--- src/rtl/cnn_pkg.sv ---
// cnn_pkg
// Shared constants for the CNN datapath: pixel width and the conv2 / pool2
// feature-map geometry, plus the ReLU helper used by the layer stages.
// No ports; imported by the conv2 pooling stage and its channel slices.
package cnn_pkg;

  localparam int DATA_BITS   = 12;
  localparam int CONV2_OUT_W = 10;
  localparam int CONV2_OUT_H = 10;
  localparam int POOL2_OUT_W = 5;
  localparam int POOL2_OUT_H = 5;

  // Negative two's-complement values clamp to zero; positives pass unchanged.
  function automatic logic [DATA_BITS-1:0] relu(input logic [DATA_BITS-1:0] x);
    return x[DATA_BITS-1] ? '0 : x;
  endfunction

endpackage

--- src/rtl/pool2_channel.sv ---
// pool2_channel
// One channel of the ReLU + 2x2 max-pool datapath. Holds the even-column pixel
// (pair register), a line buffer of per-window maxima from the even row, and
// the registered pooled output. Control strobes come from the shared decode in
// the top level, so all channels move in lockstep.
// Ports:
//   clk, rst_n   clock, asynchronous active-low reset
//   pairWe_i     capture ReLU'd pixel (even column beat)
//   lineWe_i     write max(pair, pixel) into the line buffer (odd col, even row)
//   outWe_i      capture the window maximum into the output (odd col, odd row)
//   lineIdx_i    window column index (col >> 1)
//   pixel_i      signed input pixel
//   pool_o       registered pooled pixel, never negative
module pool2_channel import cnn_pkg::*; #(
  parameter int WIDTH     = CONV2_OUT_W,
  parameter int DATA_BITS = cnn_pkg::DATA_BITS,
  parameter int IW        = (WIDTH / 2 > 1) ? $clog2(WIDTH / 2) : 1
) (
  input  logic                 clk,
  input  logic                 rst_n,
  input  logic                 pairWe_i,
  input  logic                 lineWe_i,
  input  logic                 outWe_i,
  input  logic [IW-1:0]        lineIdx_i,
  input  logic [DATA_BITS-1:0] pixel_i,
  output logic [DATA_BITS-1:0] pool_o
);

  localparam int DEPTH = WIDTH / 2;

  // After ReLU every value is non-negative, so a plain unsigned compare is exact.
  function automatic logic [DATA_BITS-1:0] maxU(input logic [DATA_BITS-1:0] a,
                                                 input logic [DATA_BITS-1:0] b);
    return (a > b) ? a : b;
  endfunction

  logic [DATA_BITS-1:0] pairQ;
  logic [DATA_BITS-1:0] lineQ [DEPTH];
  logic [DATA_BITS-1:0] poolQ;

  logic [DATA_BITS-1:0] reluVal;
  logic [DATA_BITS-1:0] pairMax;
  logic [DATA_BITS-1:0] poolD;

  always_comb begin
    reluVal = pixel_i[DATA_BITS-1] ? '0 : pixel_i;
    pairMax = maxU(pairQ, reluVal);
    poolD   = maxU(lineQ[lineIdx_i], pairMax);
  end

  // The line buffer entry is always written on the even row before the odd row
  // reads it, so back-to-back frames never see stale data from the previous frame.
  always_ff @(posedge clk or negedge rst_n) begin
    if (!rst_n) begin
      pairQ <= '0;
      poolQ <= '0;
      for (int i = 0; i < DEPTH; i++) lineQ[i] <= '0;
    end else begin
      if (pairWe_i) pairQ <= reluVal;
      if (lineWe_i) lineQ[lineIdx_i] <= pairMax;
      if (outWe_i)  poolQ <= poolD;
    end
  end

  assign pool_o = poolQ;

endmodule

--- src/rtl/conv2_pool_relu.sv ---
// conv2_pool_relu
// Downstream stage of conv2: ReLU followed by non-overlapping 2x2 max-pooling on
// three lockstep raster-order channels (WIDTH x HEIGHT -> WIDTH/2 x HEIGHT/2).
// Ports:
//   clk, rst_n                 clock, asynchronous active-low reset
//   valid_in                   input beat valid; counters advance only on it
//   conv_in_1..3               signed input pixels
//   pool_out_1..3              registered pooled pixels, held between pulses
//   valid_out                  one-cycle pulse per pooled pixel, 1 clk after
//                              the window's bottom-right beat
//   frame_last                 high with valid_out on the frame's last window
module conv2_pool_relu import cnn_pkg::*; #(
  parameter int WIDTH     = CONV2_OUT_W,
  parameter int HEIGHT    = CONV2_OUT_H,
  parameter int DATA_BITS = cnn_pkg::DATA_BITS
) (
  input  logic                 clk,
  input  logic                 rst_n,
  input  logic                 valid_in,
  input  logic [DATA_BITS-1:0] conv_in_1,
  input  logic [DATA_BITS-1:0] conv_in_2,
  input  logic [DATA_BITS-1:0] conv_in_3,
  output logic [DATA_BITS-1:0] pool_out_1,
  output logic [DATA_BITS-1:0] pool_out_2,
  output logic [DATA_BITS-1:0] pool_out_3,
  output logic                 valid_out,
  output logic                 frame_last
);

  if ((WIDTH % 2) != 0) begin : gBadWidth
    $error("conv2_pool_relu: WIDTH must be even");
  end
  if ((HEIGHT % 2) != 0) begin : gBadHeight
    $error("conv2_pool_relu: HEIGHT must be even");
  end

  localparam int CW = (WIDTH  > 1) ? $clog2(WIDTH)  : 1;
  localparam int RW = (HEIGHT > 1) ? $clog2(HEIGHT) : 1;
  localparam int IW = (WIDTH / 2 > 1) ? $clog2(WIDTH / 2) : 1;
  localparam logic [CW-1:0] COL_LAST = CW'(WIDTH - 1);
  localparam logic [RW-1:0] ROW_LAST = RW'(HEIGHT - 1);

  logic [CW-1:0] colQ, colD;
  logic [RW-1:0] rowQ, rowD;
  logic          validOutQ, frameLastQ;

  logic          pairWe, lineWe, outWe, lastPix;
  logic [IW-1:0] lineIdx;

  // Raster position: column wraps into a row increment, and the final pixel
  // of the frame wraps both so the next beat is (0,0) without any bubble.
  always_comb begin
    colD = colQ;
    rowD = rowQ;
    if (valid_in) begin
      if (colQ == COL_LAST) begin
        colD = '0;
        rowD = (rowQ == ROW_LAST) ? '0 : rowQ + 1'b1;
      end else begin
        colD = colQ + 1'b1;
      end
    end
  end

  // Column parity picks the pair/combine step; row parity picks whether the
  // combined pair goes to the line buffer or completes a window.
  always_comb begin
    pairWe  = valid_in & ~colQ[0];
    lineWe  = valid_in &  colQ[0] & ~rowQ[0];
    outWe   = valid_in &  colQ[0] &  rowQ[0];
    lastPix = (colQ == COL_LAST) && (rowQ == ROW_LAST);
    lineIdx = IW'(colQ >> 1);
  end

  always_ff @(posedge clk or negedge rst_n) begin
    if (!rst_n) begin
      colQ       <= '0;
      rowQ       <= '0;
      validOutQ  <= 1'b0;
      frameLastQ <= 1'b0;
    end else begin
      colQ       <= colD;
      rowQ       <= rowD;
      validOutQ  <= outWe;
      frameLastQ <= outWe & lastPix;
    end
  end

  assign valid_out  = validOutQ;
  assign frame_last = frameLastQ;

  pool2_channel #(.WIDTH(WIDTH), .DATA_BITS(DATA_BITS), .IW(IW)) uCh1 (
    .clk(clk), .rst_n(rst_n), .pairWe_i(pairWe), .lineWe_i(lineWe), .outWe_i(outWe),
    .lineIdx_i(lineIdx), .pixel_i(conv_in_1), .pool_o(pool_out_1)
  );

  pool2_channel #(.WIDTH(WIDTH), .DATA_BITS(DATA_BITS), .IW(IW)) uCh2 (
    .clk(clk), .rst_n(rst_n), .pairWe_i(pairWe), .lineWe_i(lineWe), .outWe_i(outWe),
    .lineIdx_i(lineIdx), .pixel_i(conv_in_2), .pool_o(pool_out_2)
  );

  pool2_channel #(.WIDTH(WIDTH), .DATA_BITS(DATA_BITS), .IW(IW)) uCh3 (
    .clk(clk), .rst_n(rst_n), .pairWe_i(pairWe), .lineWe_i(lineWe), .outWe_i(outWe),
    .lineIdx_i(lineIdx), .pixel_i(conv_in_3), .pool_o(pool_out_3)
  );

endmodule

--- config.mk ---
export PLATFORM = asap7
export DESIGN_NAME = conv2_pool_relu
export DESIGN_NICKNAME = d
export VERILOG_FILES = /design/src/rtl/cnn_pkg.sv /design/src/rtl/pool2_channel.sv /design/src/rtl/conv2_pool_relu.sv
export SDC_FILE = /design/constraint.sdc
export NUM_CORES = 1
export LEC_CHECK = 0
export BUFFER_PORTS_ARGS = -buffer_cell BUFx2_ASAP7_75t_R
export CAP_MARGIN = 40
export CELL_PAD_IN_SITES_DETAIL_PLACEMENT = 1
export CELL_PAD_IN_SITES_GLOBAL_PLACEMENT = 1
export CORE_UTILIZATION = 46
export CORNER = TC
export DETAILED_ROUTE_END_ITERATION = 12
export GPL_ROUTABILITY_DRIVEN = 0
export PLACE_DENSITY_LB_ADDON = 0.05
export SLEW_MARGIN = 20
export SYNTH_ARGS = -nofsm -noshare
export SYNTH_HDL_FRONTEND = slang
export SYNTH_SLANG_ARGS = --single-unit
--- constraint.sdc ---
# times in ps, capacitances in fF
create_clock -name clk -period 520 [get_ports clk]
set_clock_uncertainty 15 [all_clocks]
set_input_delay 26 -clock clk [delete_from_list [all_inputs] [get_ports clk]]
set_output_delay 26 -clock clk [all_outputs]
set_load 0.5 [all_outputs]
==> results of run 1 <==
## cell families after synthesis
kind of cell             count (synthesis)  synth area share
adder cells (fa/ha/maj)                 12           0.00660
buffers and inverters                  264            0.0689
AO/OA/AOI/OAI                          643             0.307
other                                    2          0.000367
XOR/XNOR                                22            0.0149
flip-flops                             241             0.383
AND/OR/NAND/NOR                        572             0.220
## how the worst max path moves through the flow
stage	start	endpoint	slack, ps	cells past startpoint
after detailed placement	uCh3.pairQ[0]$_DFFE_PN0P_	uCh3.pool_o[4]$_DFFE_PN0P_	-17	15
after floorplan	uCh3.pairQ[5]$_DFFE_PN0P_	uCh3.pool_o[2]$_DFFE_PN0P_	-36	14
final	uCh3.pairQ[6]$_DFFE_PN0P_	uCh3.pool_o[4]$_DFFE_PN0P_	-18	13
after global placement	uCh3.pairQ[0]$_DFFE_PN0P_	uCh3.pool_o[1]$_DFFE_PN0P_	-7	15
after CTS	uCh3.pairQ[5]$_DFFE_PN0P_	uCh3.pool_o[4]$_DFFE_PN0P_	-17	13
after global routing	uCh3.pairQ[5]$_DFFE_PN0P_	uCh3.pool_o[1]$_DFFE_PN0P_	-32	15
## power groups by stage
stage	Sequential, mW	Clock, mW	Combinational (mW)
2_1_floorplan	1.08	0	2.28
3_3_place_gp	1.09	0	2.95
3_5_place_dp	1.09	0	2.98
4_1_cts	1.08	0.475	3.06
5_1_grt	1.10	0.490	3.25
6_report	1.08	0.468	3.12
## Yosys cell counts, types with 31 or more instances
| cell | n | share of area |
|---|---|---|
| DFFASRHQNx1 | 241 | 0.38 |
| AND2x2 | 115 | 0.042 |
| OA211x2 | 45 | 0.022 |
| BUFx2 | 107 | 0.033 |
| OA21x2 | 225 | 0.096 |
| AOI21x1 | 47 | 0.023 |
| AO21x1 | 167 | 0.061 |
| NAND2x1 | 226 | 0.083 |
| INVx1 | 134 | 0.025 |
| OR3x1 | 35 | 0.013 |
| AND3x1 | 63 | 0.023 |
| AO22x1 | 31 | 0.017 |
| NOR2x1 | 42 | 0.015 |
## worst max-delay path, cell delays in order, from the launching register on
cell	delay [ps]
DFFASRHQNx1	75
INVx1	25
OA31x2	40
AO22x1	33
AO21x1	25
AND4x2	43
OA211x2	34
OR2x2	26
XNOR2x2	38
OA31x2	24
OR5x1	60
BUFx3	31
AO211x2	24
OA211x2	34
## area by class of cell
type | instances | area, um2
fill | 3675 | 226
multi-input combinational | 1250 | 132
sequential | 241 | 91.4
timing repair buffer | 423 | 37.5
tie | 244 | 10.7
inverter | 137 | 6.24
clock buffer | 24 | 6.12
tap | 168 | 4.90
clock inverter | 6 | 0.875
## stage by stage
step | TNS (ps) | power, mW | hold slack (ps) | cells
after floorplan | -456 | 3.36 | -10.2 | 1998
after global placement | -72.7 | 4.04 | 12.2 | 2330
after detailed placement | -228 | 4.07 | 12.8 | 2330
after CTS | -121 | 4.62 | 0.312 | 2482
after global routing | -521 | 4.84 | 3.92 | 2493
final | -197 | 4.67 | 3.01 | 2493
## layer usage
layer | part of all wire | GRT usage | vias to the layer above
M7 | 0 | 0 | -
M6 | 0 | 0 | 0
M5 | 0.016 | 0.0135 | 0
M4 | 0.077 | 0.0163 | 75
M3 | 0.48 | 0.239 | 895
M2 | 0.43 | 0.315 | 11020
M1 | - | - | 6996
## sequential cells by signal, summed over array words and instances, names as in the netlist, 4 cells and up
name	cells
uCh1.lineQ	55
uCh2.lineQ	55
uCh3.lineQ	55
uCh1.pairQ	11
uCh1.pool_o	11
uCh2.pairQ	11
uCh2.pool_o	11
uCh3.pairQ	11
uCh3.pool_o	11
colQ	4
rowQ	4
## layout by cell type (no fill, tap or decap), drive strengths merged, types with 11 or more instances in the layout
| cell | count |
|---|---|
| AO221 | 20 |
| OR2 | 19 |
| AOI21 | 47 |
| OAI21 | 18 |
| MAJ | 12 |
| AOI211 | 11 |
| OA22 | 24 |
| AO21 | 167 |
| INV | 142 |
| AND2 | 116 |
| OA211 | 45 |
| NAND2 | 229 |
| AND4 | 17 |
| DFFASRHQN | 241 |
| AND3 | 63 |
| OA21 | 225 |
| TIEHI | 241 |
| BUF | 447 |
| AO22 | 31 |
| NOR2 | 42 |
| XNOR2 | 14 |
| NOR3 | 14 |
| OR3 | 35 |
| OR4 | 20 |
| AOI22 | 12 |
## timing repair
item | in CTS | in global routing
hold buffers | 108 | 0
setup endpoints to repair | 30 | 30
setup buffers | 12 | 8
gates cloned | 2 | 2
endpoints found under the hold margin | 234 | 0
pin swaps | 31 | 39
resized for setup | 19 | 17
==> impl_results.md, run 1 <==
- CP Launch Type: flop
- Vias: 18986
- Final instance area: 290 um2
- Worst-skew pair later-pin latency: 89 ps
- HPWL after detailed placement: 4.32 mm
- Sequential fraction of design power: 0.232
- Final worst slack: -17.9 ps
- Share of layout cells above drive strength 1: 0.416
- WL final: 6.19 mm
- Lkg Pwr: 228 nW
- # rows: 84
- Critical Path Fanout Max: 6
- Worst r2r src: uCh3.pairQ[6]$_DFFE_PN0P_
- Worst Tran Pin Value: 175 ps
- Core Util, Final: 0.562
- Drc violations: 0
- Port Buffers: 73
- Nets: 2353
- DRT Pass-1 Iters: 4
- Netlist cell types: 50
- Clock Tree Root: BUFx8
- Register area share after synthesis: 0.383
- CP Class: reg -> reg
- 1st-iter DRT viols: 369
- Antenna Cells: 0
- CP required: 585 ps
- # IOs: 77
- Switching part of the total: 0.403
- P_sw: 1.88 mW
- CTS Sinks: 241
- RSZ-0062 raised after global routing: yes
- DR WL/cell: 2.48 um
- Crit path DAT: 603 ps
- Endpoints failing setup: 23
- Reg2reg setup slack: -18 ps
- Synth-to-Final Area Change: 21.4%
- Clock Tree Buf Depth: 3
- Core Box Area: 516 um2
- Asr flop ratio synth: 1.00
- Post-placement cell area: 271 um2
- Antenna Violating Nets Remaining: 0
- Vias in the first global route: 17600
- Nature of the critical path endpoint: flop
- Power per standard cell area: 16100 nW/um2
- First-pass GRT wire length: 9.53 mm
- MaxCap Viol Count: 0
- Synthesized instance count: 1756
- Yosys warns: 1
- Syn Area/Cell: 0.136 um2
- Main synth FF type: DFFASRHQNx1
- Cell-internal power: 2.79 mW
- DR vias/cell: 7.62
- Status: finished, violations left
- Die Wd: 24.8 um
- Fin. max-slew vios: 0
- Post-route clock period utilization: 1.03
- VDD IR max: 0.00556 V
- Power share of the clock group: 0.100
- Num CTS Buffers: 17
- H-tree level count: 1
- Relative slew slack: 0.453
- Starting density of the core: 0.463
- Pre-CTS setup slack: -17.1 ps
- Worst Hold Class: in -> async
- R2r worst-path depth: 13
- Reg2Reg Capture Point: uCh3.pool_o[4]$_DFFE_PN0P_
- Fin. Hold Viols: 0
- Fin crit period: 538 ps
- Worst-path clk slew: 15 ps
- Largest net degree at the start of global routing: 127
- GRT overflow: 0
- Wl on M2: 2.64 mm
- M4 Wirelength: 476 um
- Fmax: 1.86 GHz
- Yosys reg bits: 241
- DIE AREA: 614 um2
- Failing checks: setup timing
- Post-Syn Area: 239 um2
- Logic pwr share: 0.667
- GRT Total Usage: 0.120
- M3 WL post-DR: 2.97 mm
- CTS tree: built
- Die H: 24.8 um
Power figures use the tool's default switching activity.
==> run 2, diff against run 1 <==
CORE_ASPECT_RATIO = 0.8   (was unset)
==> impl_results.md, run 2 (same netlist as run 1, synthesis figures left out) <==
- Status: finished, violations left
- Failing checks: hold timing, setup timing
- CTS Sinks: 241
- Sequential cell area: 91.4 um2
- Fmax: 1.81 GHz
- Endpoints failing setup: 30
- RSZ-0062 raised after global routing: yes
- Nature of the critical path endpoint: flop
- MaxCap Viol Count: 0
- Fin crit period: 552 ps
- FILL cells: 3793
- First-pass GRT wire length: 9.70 mm
- H-tree level count: 1
- DIE AREA: 614 um2
- Die Wd: 27.5 um
- Worst-path clk slew: 16 ps
- Share of layout cells above drive strength 1: 0.420
- Relative slew slack: 0.222
- HPWL after detailed placement: 4.49 mm
- Min Hold Slack: -2.18 ps
- Slowest stage delay, CP: 75 ps
- CP Launch Type: flop
- Critical Path Fanout Max: 7
- Clock Tree Buf Depth: 3
- # rows: 75
- CP Class: reg -> reg
- CP required: 581 ps
- Starting density of the core: 0.463
- DR vias/cell: 7.61
- Vias in the first global route: 17602
- Lkg Pwr: 231 nW
- DRT Pass-1 Iters: 4
- Commonest non-fill, non-tap cells in the layout: 241 x DFFASRHQNx1, 241 x TIEHIx1, 226 x BUFx3
- Clock Tree Root: BUFx8
- Reg2Reg Capture Point: uCh3.pool_o[3]$_DFFE_PN0P_
- Wl on M2: 2.78 mm
- WL final: 6.35 mm
- CP cell instances: INVx1, OA31x2, AO22x1, AO31x2, AND4x2, OA211x2, OR2x2, XNOR2x2, OA31x2, OR5x1, BUFx6f, AO211x2, OA211x2
- Finished Layout Cells: 2536
- Worst-path cell with the longest stage delay: DFFASRHQNx1
- M4 Wirelength: 562 um
- VDD IR max: 0.00425 V
- Antenna Cells: 0
- Port Buffers: 73
- Reg2reg setup slack: -32 ps
- Worst r2r src: uCh3.pairQ[6]$_DFFE_PN0P_
- GRT overflow: 0
- Synth-to-Final Area Change: 22.2%
- Crit path DAT: 614 ps
- Nets: 2379
- Post-route clock period utilization: 1.06
- Post-Route Setup TNS: -510 ps
- CTS tree: built
- Worst Hold Class: in -> async
- Num CTS Buffers: 16
- Core Box Area: 515 um2
- Worst Tran Pin Value: 249 ps
- 1st-iter DRT viols: 450
- Largest net degree at the start of global routing: 96
- Placed Instances: 2370
- Pre-CTS setup slack: -26.0 ps
- Biggest registers after layout: uCh1.lineQ (55), uCh2.lineQ (55), uCh3.lineQ (55)
- Antenna Violating Nets Remaining: 0
- Vias: 19301
- Fin. Hold Viols: 2
- Die H: 22.4 um
- Final worst slack: -32.4 ps
- GRT Total Usage: 0.121
- DR WL/cell: 2.50 um
- Multi-input logic area: 132 um2
- Fin. max-slew vios: 0
- Drc violations: 0
- M3 WL post-DR: 2.92 mm
- R2r worst-path depth: 13
- Power per standard cell area: 16000 nW/um2
- # IOs: 77
- Worst-skew pair later-pin latency: 88 ps
run 2: cell count changes in the layout (fill, tap and decap cells not counted), sizes merged:
cell	change
BUF	+23
run 2: power by group:
| part | internal, mW | switching [mW] |
|---|---|---|
| combinational | 1.63 | 1.50 |
| sequential | 0.909 | 0.177 |
| clock | 0.222 | 0.209 |
| total | 2.77 | 1.89 |
run 2: critical path: cells and delay by family (launching register included):
kind | cells | cell delay [ps]
DFF | 1 | 75
xor gates and xnor gates | 1 | 37
AOI/OAI and AO/OA | 7 | 218
buffers and inverters | 2 | 53
and+or+nand+nor | 3 | 138
run 2: layout make-up:
cell class | count | share of cell area
inverters | 137 | 0.0215
repair buffers | 450 | 0.136
tie cells | 244 | 0.0366
well taps | 188 | 0.0188
multi-input cells | 1250 | 0.452
flip-flops and latches | 241 | 0.313
clock buffers | 20 | 0.0184
clock inverters | 6 | 0.00270
run 2: worst max path at each step:
| stage | start | end | slack (ps) | depth (start not counted) |
|---|---|---|---|---|
| after global placement | uCh3.pairQ[0]$_DFFE_PN0P_ | uCh3.pool_o[4]$_DFFE_PN0P_ | -20 | 13 |
| final | uCh3.pairQ[6]$_DFFE_PN0P_ | uCh3.pool_o[3]$_DFFE_PN0P_ | -32 | 13 |
| after global routing | uCh3.pairQ[5]$_DFFE_PN0P_ | uCh3.pool_o[3]$_DFFE_PN0P_ | -42 | 14 |
| after floorplan | uCh3.pairQ[5]$_DFFE_PN0P_ | uCh3.pool_o[2]$_DFFE_PN0P_ | -36 | 14 |
| after CTS | uCh3.pairQ[5]$_DFFE_PN0P_ | uCh3.pool_o[3]$_DFFE_PN0P_ | -31 | 15 |
| after detailed placement | uCh3.pairQ[0]$_DFFE_PN0P_ | uCh3.pool_o[3]$_DFFE_PN0P_ | -26 | 13 |
run 2: timing repair:
item                                   4_1_cts  5_1_grt
pin swaps                                   26       41
setup endpoints to repair                   30       30
endpoints found under the hold margin      127       13
gates cloned                                 5        1
setup buffers                               18        9
hold buffers                               104        2
run 2: through the flow:
step                power (mW)  hold slack (ps)   util  area (um2)
global route              4.82            0.846  0.566         292
global placement          4.06             17.5  0.529         273
floorplan                 3.36            -10.2      -         250
CTS                       4.62            0.129  0.563         290
finish                    4.65            -2.18  0.566         292
detailed placement        4.10             16.3  0.529         273
run 2: layer usage:
layer	global-route usage	up-vias	part of all wire
M7	0	-	0
M4	0.0232	85	0.089
M3	0.231	1016	0.46
M6	0	0	0
M5	0.0110	2	0.013
M2	0.329	11153	0.44
M1	-	7045	-
==> run 3, diff against run 2 <==
RECOVER_POWER = 25   (was unset)
==> impl_results.md, run 3 (same netlist as run 1, synthesis figures left out) <==
- Status: finished, violations left
- Failing checks: slew limit, setup timing
- Nature of the critical path endpoint: flop
- Multi-input logic area: 132 um2
- Final instance area: 291 um2
- WL final: 6.35 mm
- M3 WL post-DR: 2.92 mm
- Relative slew slack: -0.436
- Reg2Reg Capture Point: uCh3.pool_o[3]$_DFFE_PN0P_
- Vias: 19313
- DIE AREA: 614 um2
- Commonest non-fill, non-tap cells in the layout: 241 x DFFASRHQNx1, 241 x TIEHIx1, 226 x BUFx3
- Hold Startpoint: conv_in_3[5]
- VDD IR max: 0.00426 V
- Worst-path clk slew: 16 ps
- Vias in the first global route: 17602
- Antenna Violating Nets Remaining: 0
- Num CTS Buffers: 16
- Drc violations: 0
- Antenna Cells: 0
- HPWL after detailed placement: 4.49 mm
- Share of layout cells above drive strength 1: 0.420
- Final worst slack: -33.5 ps
- MaxCap Viol Count: 0
- First-pass GRT wire length: 9.70 mm
- Overall power: 4.65 mW
- Power per standard cell area: 16000 nW/um2
- Crit path DAT: 615 ps
- Synth-to-Final Area Change: 22.1%
- Clock Tree Root: BUFx8
- Worst r2r src: uCh3.pairQ[6]$_DFFE_PN0P_
- Nets: 2379
- Starting density of the core: 0.463
- Fin. Hold Viols: 0
- GRT Total Usage: 0.121
- Worst Hold Class: in -> reg
- Critical Path Fanout Max: 7
- Post-placement cell area: 273 um2
- DR vias/cell: 7.62
- GRT overflow: 0
- Fin. max-slew vios: 244
- Clock Tree Buf Depth: 3
- CP Class: reg -> reg
- # rows: 75
- Lkg Pwr: 231 nW
- Sequential cell area: 91.4 um2
- Hold endpoint: uCh3.pairQ[5]$_DFFE_PN0P_
- Reg2reg setup slack: -33 ps
- CP required: 582 ps
- Core Box Area: 515 um2
- Hold Path Stages: 5
- DRT Pass-1 Iters: 4
- CP Launch Type: flop
- FILL cells: 3797
- Core Util, Final: 0.565
- M4 Wirelength: 562 um
- Post-route clock period utilization: 1.06
- Biggest registers after layout: uCh1.lineQ (55), uCh2.lineQ (55), uCh3.lineQ (55)
- Port Buffers: 73
- Fmax: 1.81 GHz
- RSZ-0062 raised after global routing: yes
- CTS Sinks: 241
- Wl on M2: 2.78 mm
- # IOs: 77
- CTS tree: built
- Endpoints failing setup: 30
- 1st-iter DRT viols: 406
- Worst-skew pair later-pin latency: 89 ps
- R2r worst-path depth: 14
- Worst Tran Pin Value: 460 ps
- DR WL/cell: 2.50 um
- H-tree level count: 1
- Fin crit period: 553 ps
- Die Wd: 27.5 um
- Largest net degree at the start of global routing: 96
- Die H: 22.4 um
run 3: changes by cell type in the layout (fill, tap and decap cells not counted):
cell / delta
BUFx10: -1
BUFx2: +4
BUFx6f: -2
BUFx8: -1
run 3: report_power, final:
| group | switching [mW] | internal (mW) |
|---|---|---|
| sequential | 0.177 | 0.910 |
| combinational | 1.50 | 1.63 |
| clock | 0.208 | 0.222 |
| total | 1.89 | 2.77 |
run 3: how the worst max path moves through the flow:
stage,start,end,slack (ps),cells past startpoint
CTS,uCh3.pairQ[5]$_DFFE_PN0P_,uCh3.pool_o[3]$_DFFE_PN0P_,-31,15
detailed placement,uCh3.pairQ[0]$_DFFE_PN0P_,uCh3.pool_o[3]$_DFFE_PN0P_,-26,13
global placement,uCh3.pairQ[0]$_DFFE_PN0P_,uCh3.pool_o[4]$_DFFE_PN0P_,-20,13
finish,uCh3.pairQ[6]$_DFFE_PN0P_,uCh3.pool_o[3]$_DFFE_PN0P_,-33,14
global route,uCh3.pairQ[5]$_DFFE_PN0P_,uCh3.pool_o[3]$_DFFE_PN0P_,-42,14
floorplan,uCh3.pairQ[5]$_DFFE_PN0P_,uCh3.pool_o[2]$_DFFE_PN0P_,-36,14
run 3: layer usage:
| metal | vias to the layer above | global-route usage | share of wire |
|---|---|---|---|
| M7 | - | 0 | 0 |
| M6 | 0 | 0 | 0 |
| M5 | 2 | 0.0110 | 0.012 |
| M4 | 72 | 0.0232 | 0.089 |
| M3 | 1043 | 0.231 | 0.46 |
| M2 | 11151 | 0.329 | 0.44 |
| M1 | 7045 | - | - |
run 3: worst max-delay path, cell delays in order, from the launching register on:
cell and delay (ps):
DFFASRHQNx1 76, INVx1 24, OA31x2 39, BUFx3 20, NAND2x1 10, AND4x1 20, OR4x1 50, AND2x4 34
OAI21x1 33, XNOR2x2 44, OA31x2 24, OR5x1 60, BUFx6f 30, AO211x2 23, OA211x2 34
run 3: cell type report:
cell class / count / share of cell area
flip-flops and latches: 241 / 0.314
repair buffers: 450 / 0.135
inverters: 137 / 0.0215
multi-input cells: 1250 / 0.453
clock buffers: 20 / 0.0184
well taps: 188 / 0.0188
tie cells: 244 / 0.0366
clock inverters: 6 / 0.00270
run 3: metrics by stage:
step / instances / hold WS [ps] / setup TNS (ps) / setup slack (ps)
2_1_floorplan: 1998 / -10.2 / -456 / -36.0
3_3_place_gp: 2370 / 17.5 / -369 / -20.0
3_5_place_dp: 2370 / 16.3 / -559 / -26.0
4_1_cts: 2523 / 0.129 / -421 / -31.4
5_1_grt: 2536 / 2.76 / -857 / -41.7
6_report: 2536 / 4.47 / -538 / -33.5
run 3: repair_timing:
action	in CTS	in global routing
setup buffers	18	9
gates cloned	5	1
hold buffers	104	2
setup endpoints to repair	30	30
endpoints found under the hold margin	127	13
pin swaps	26	41
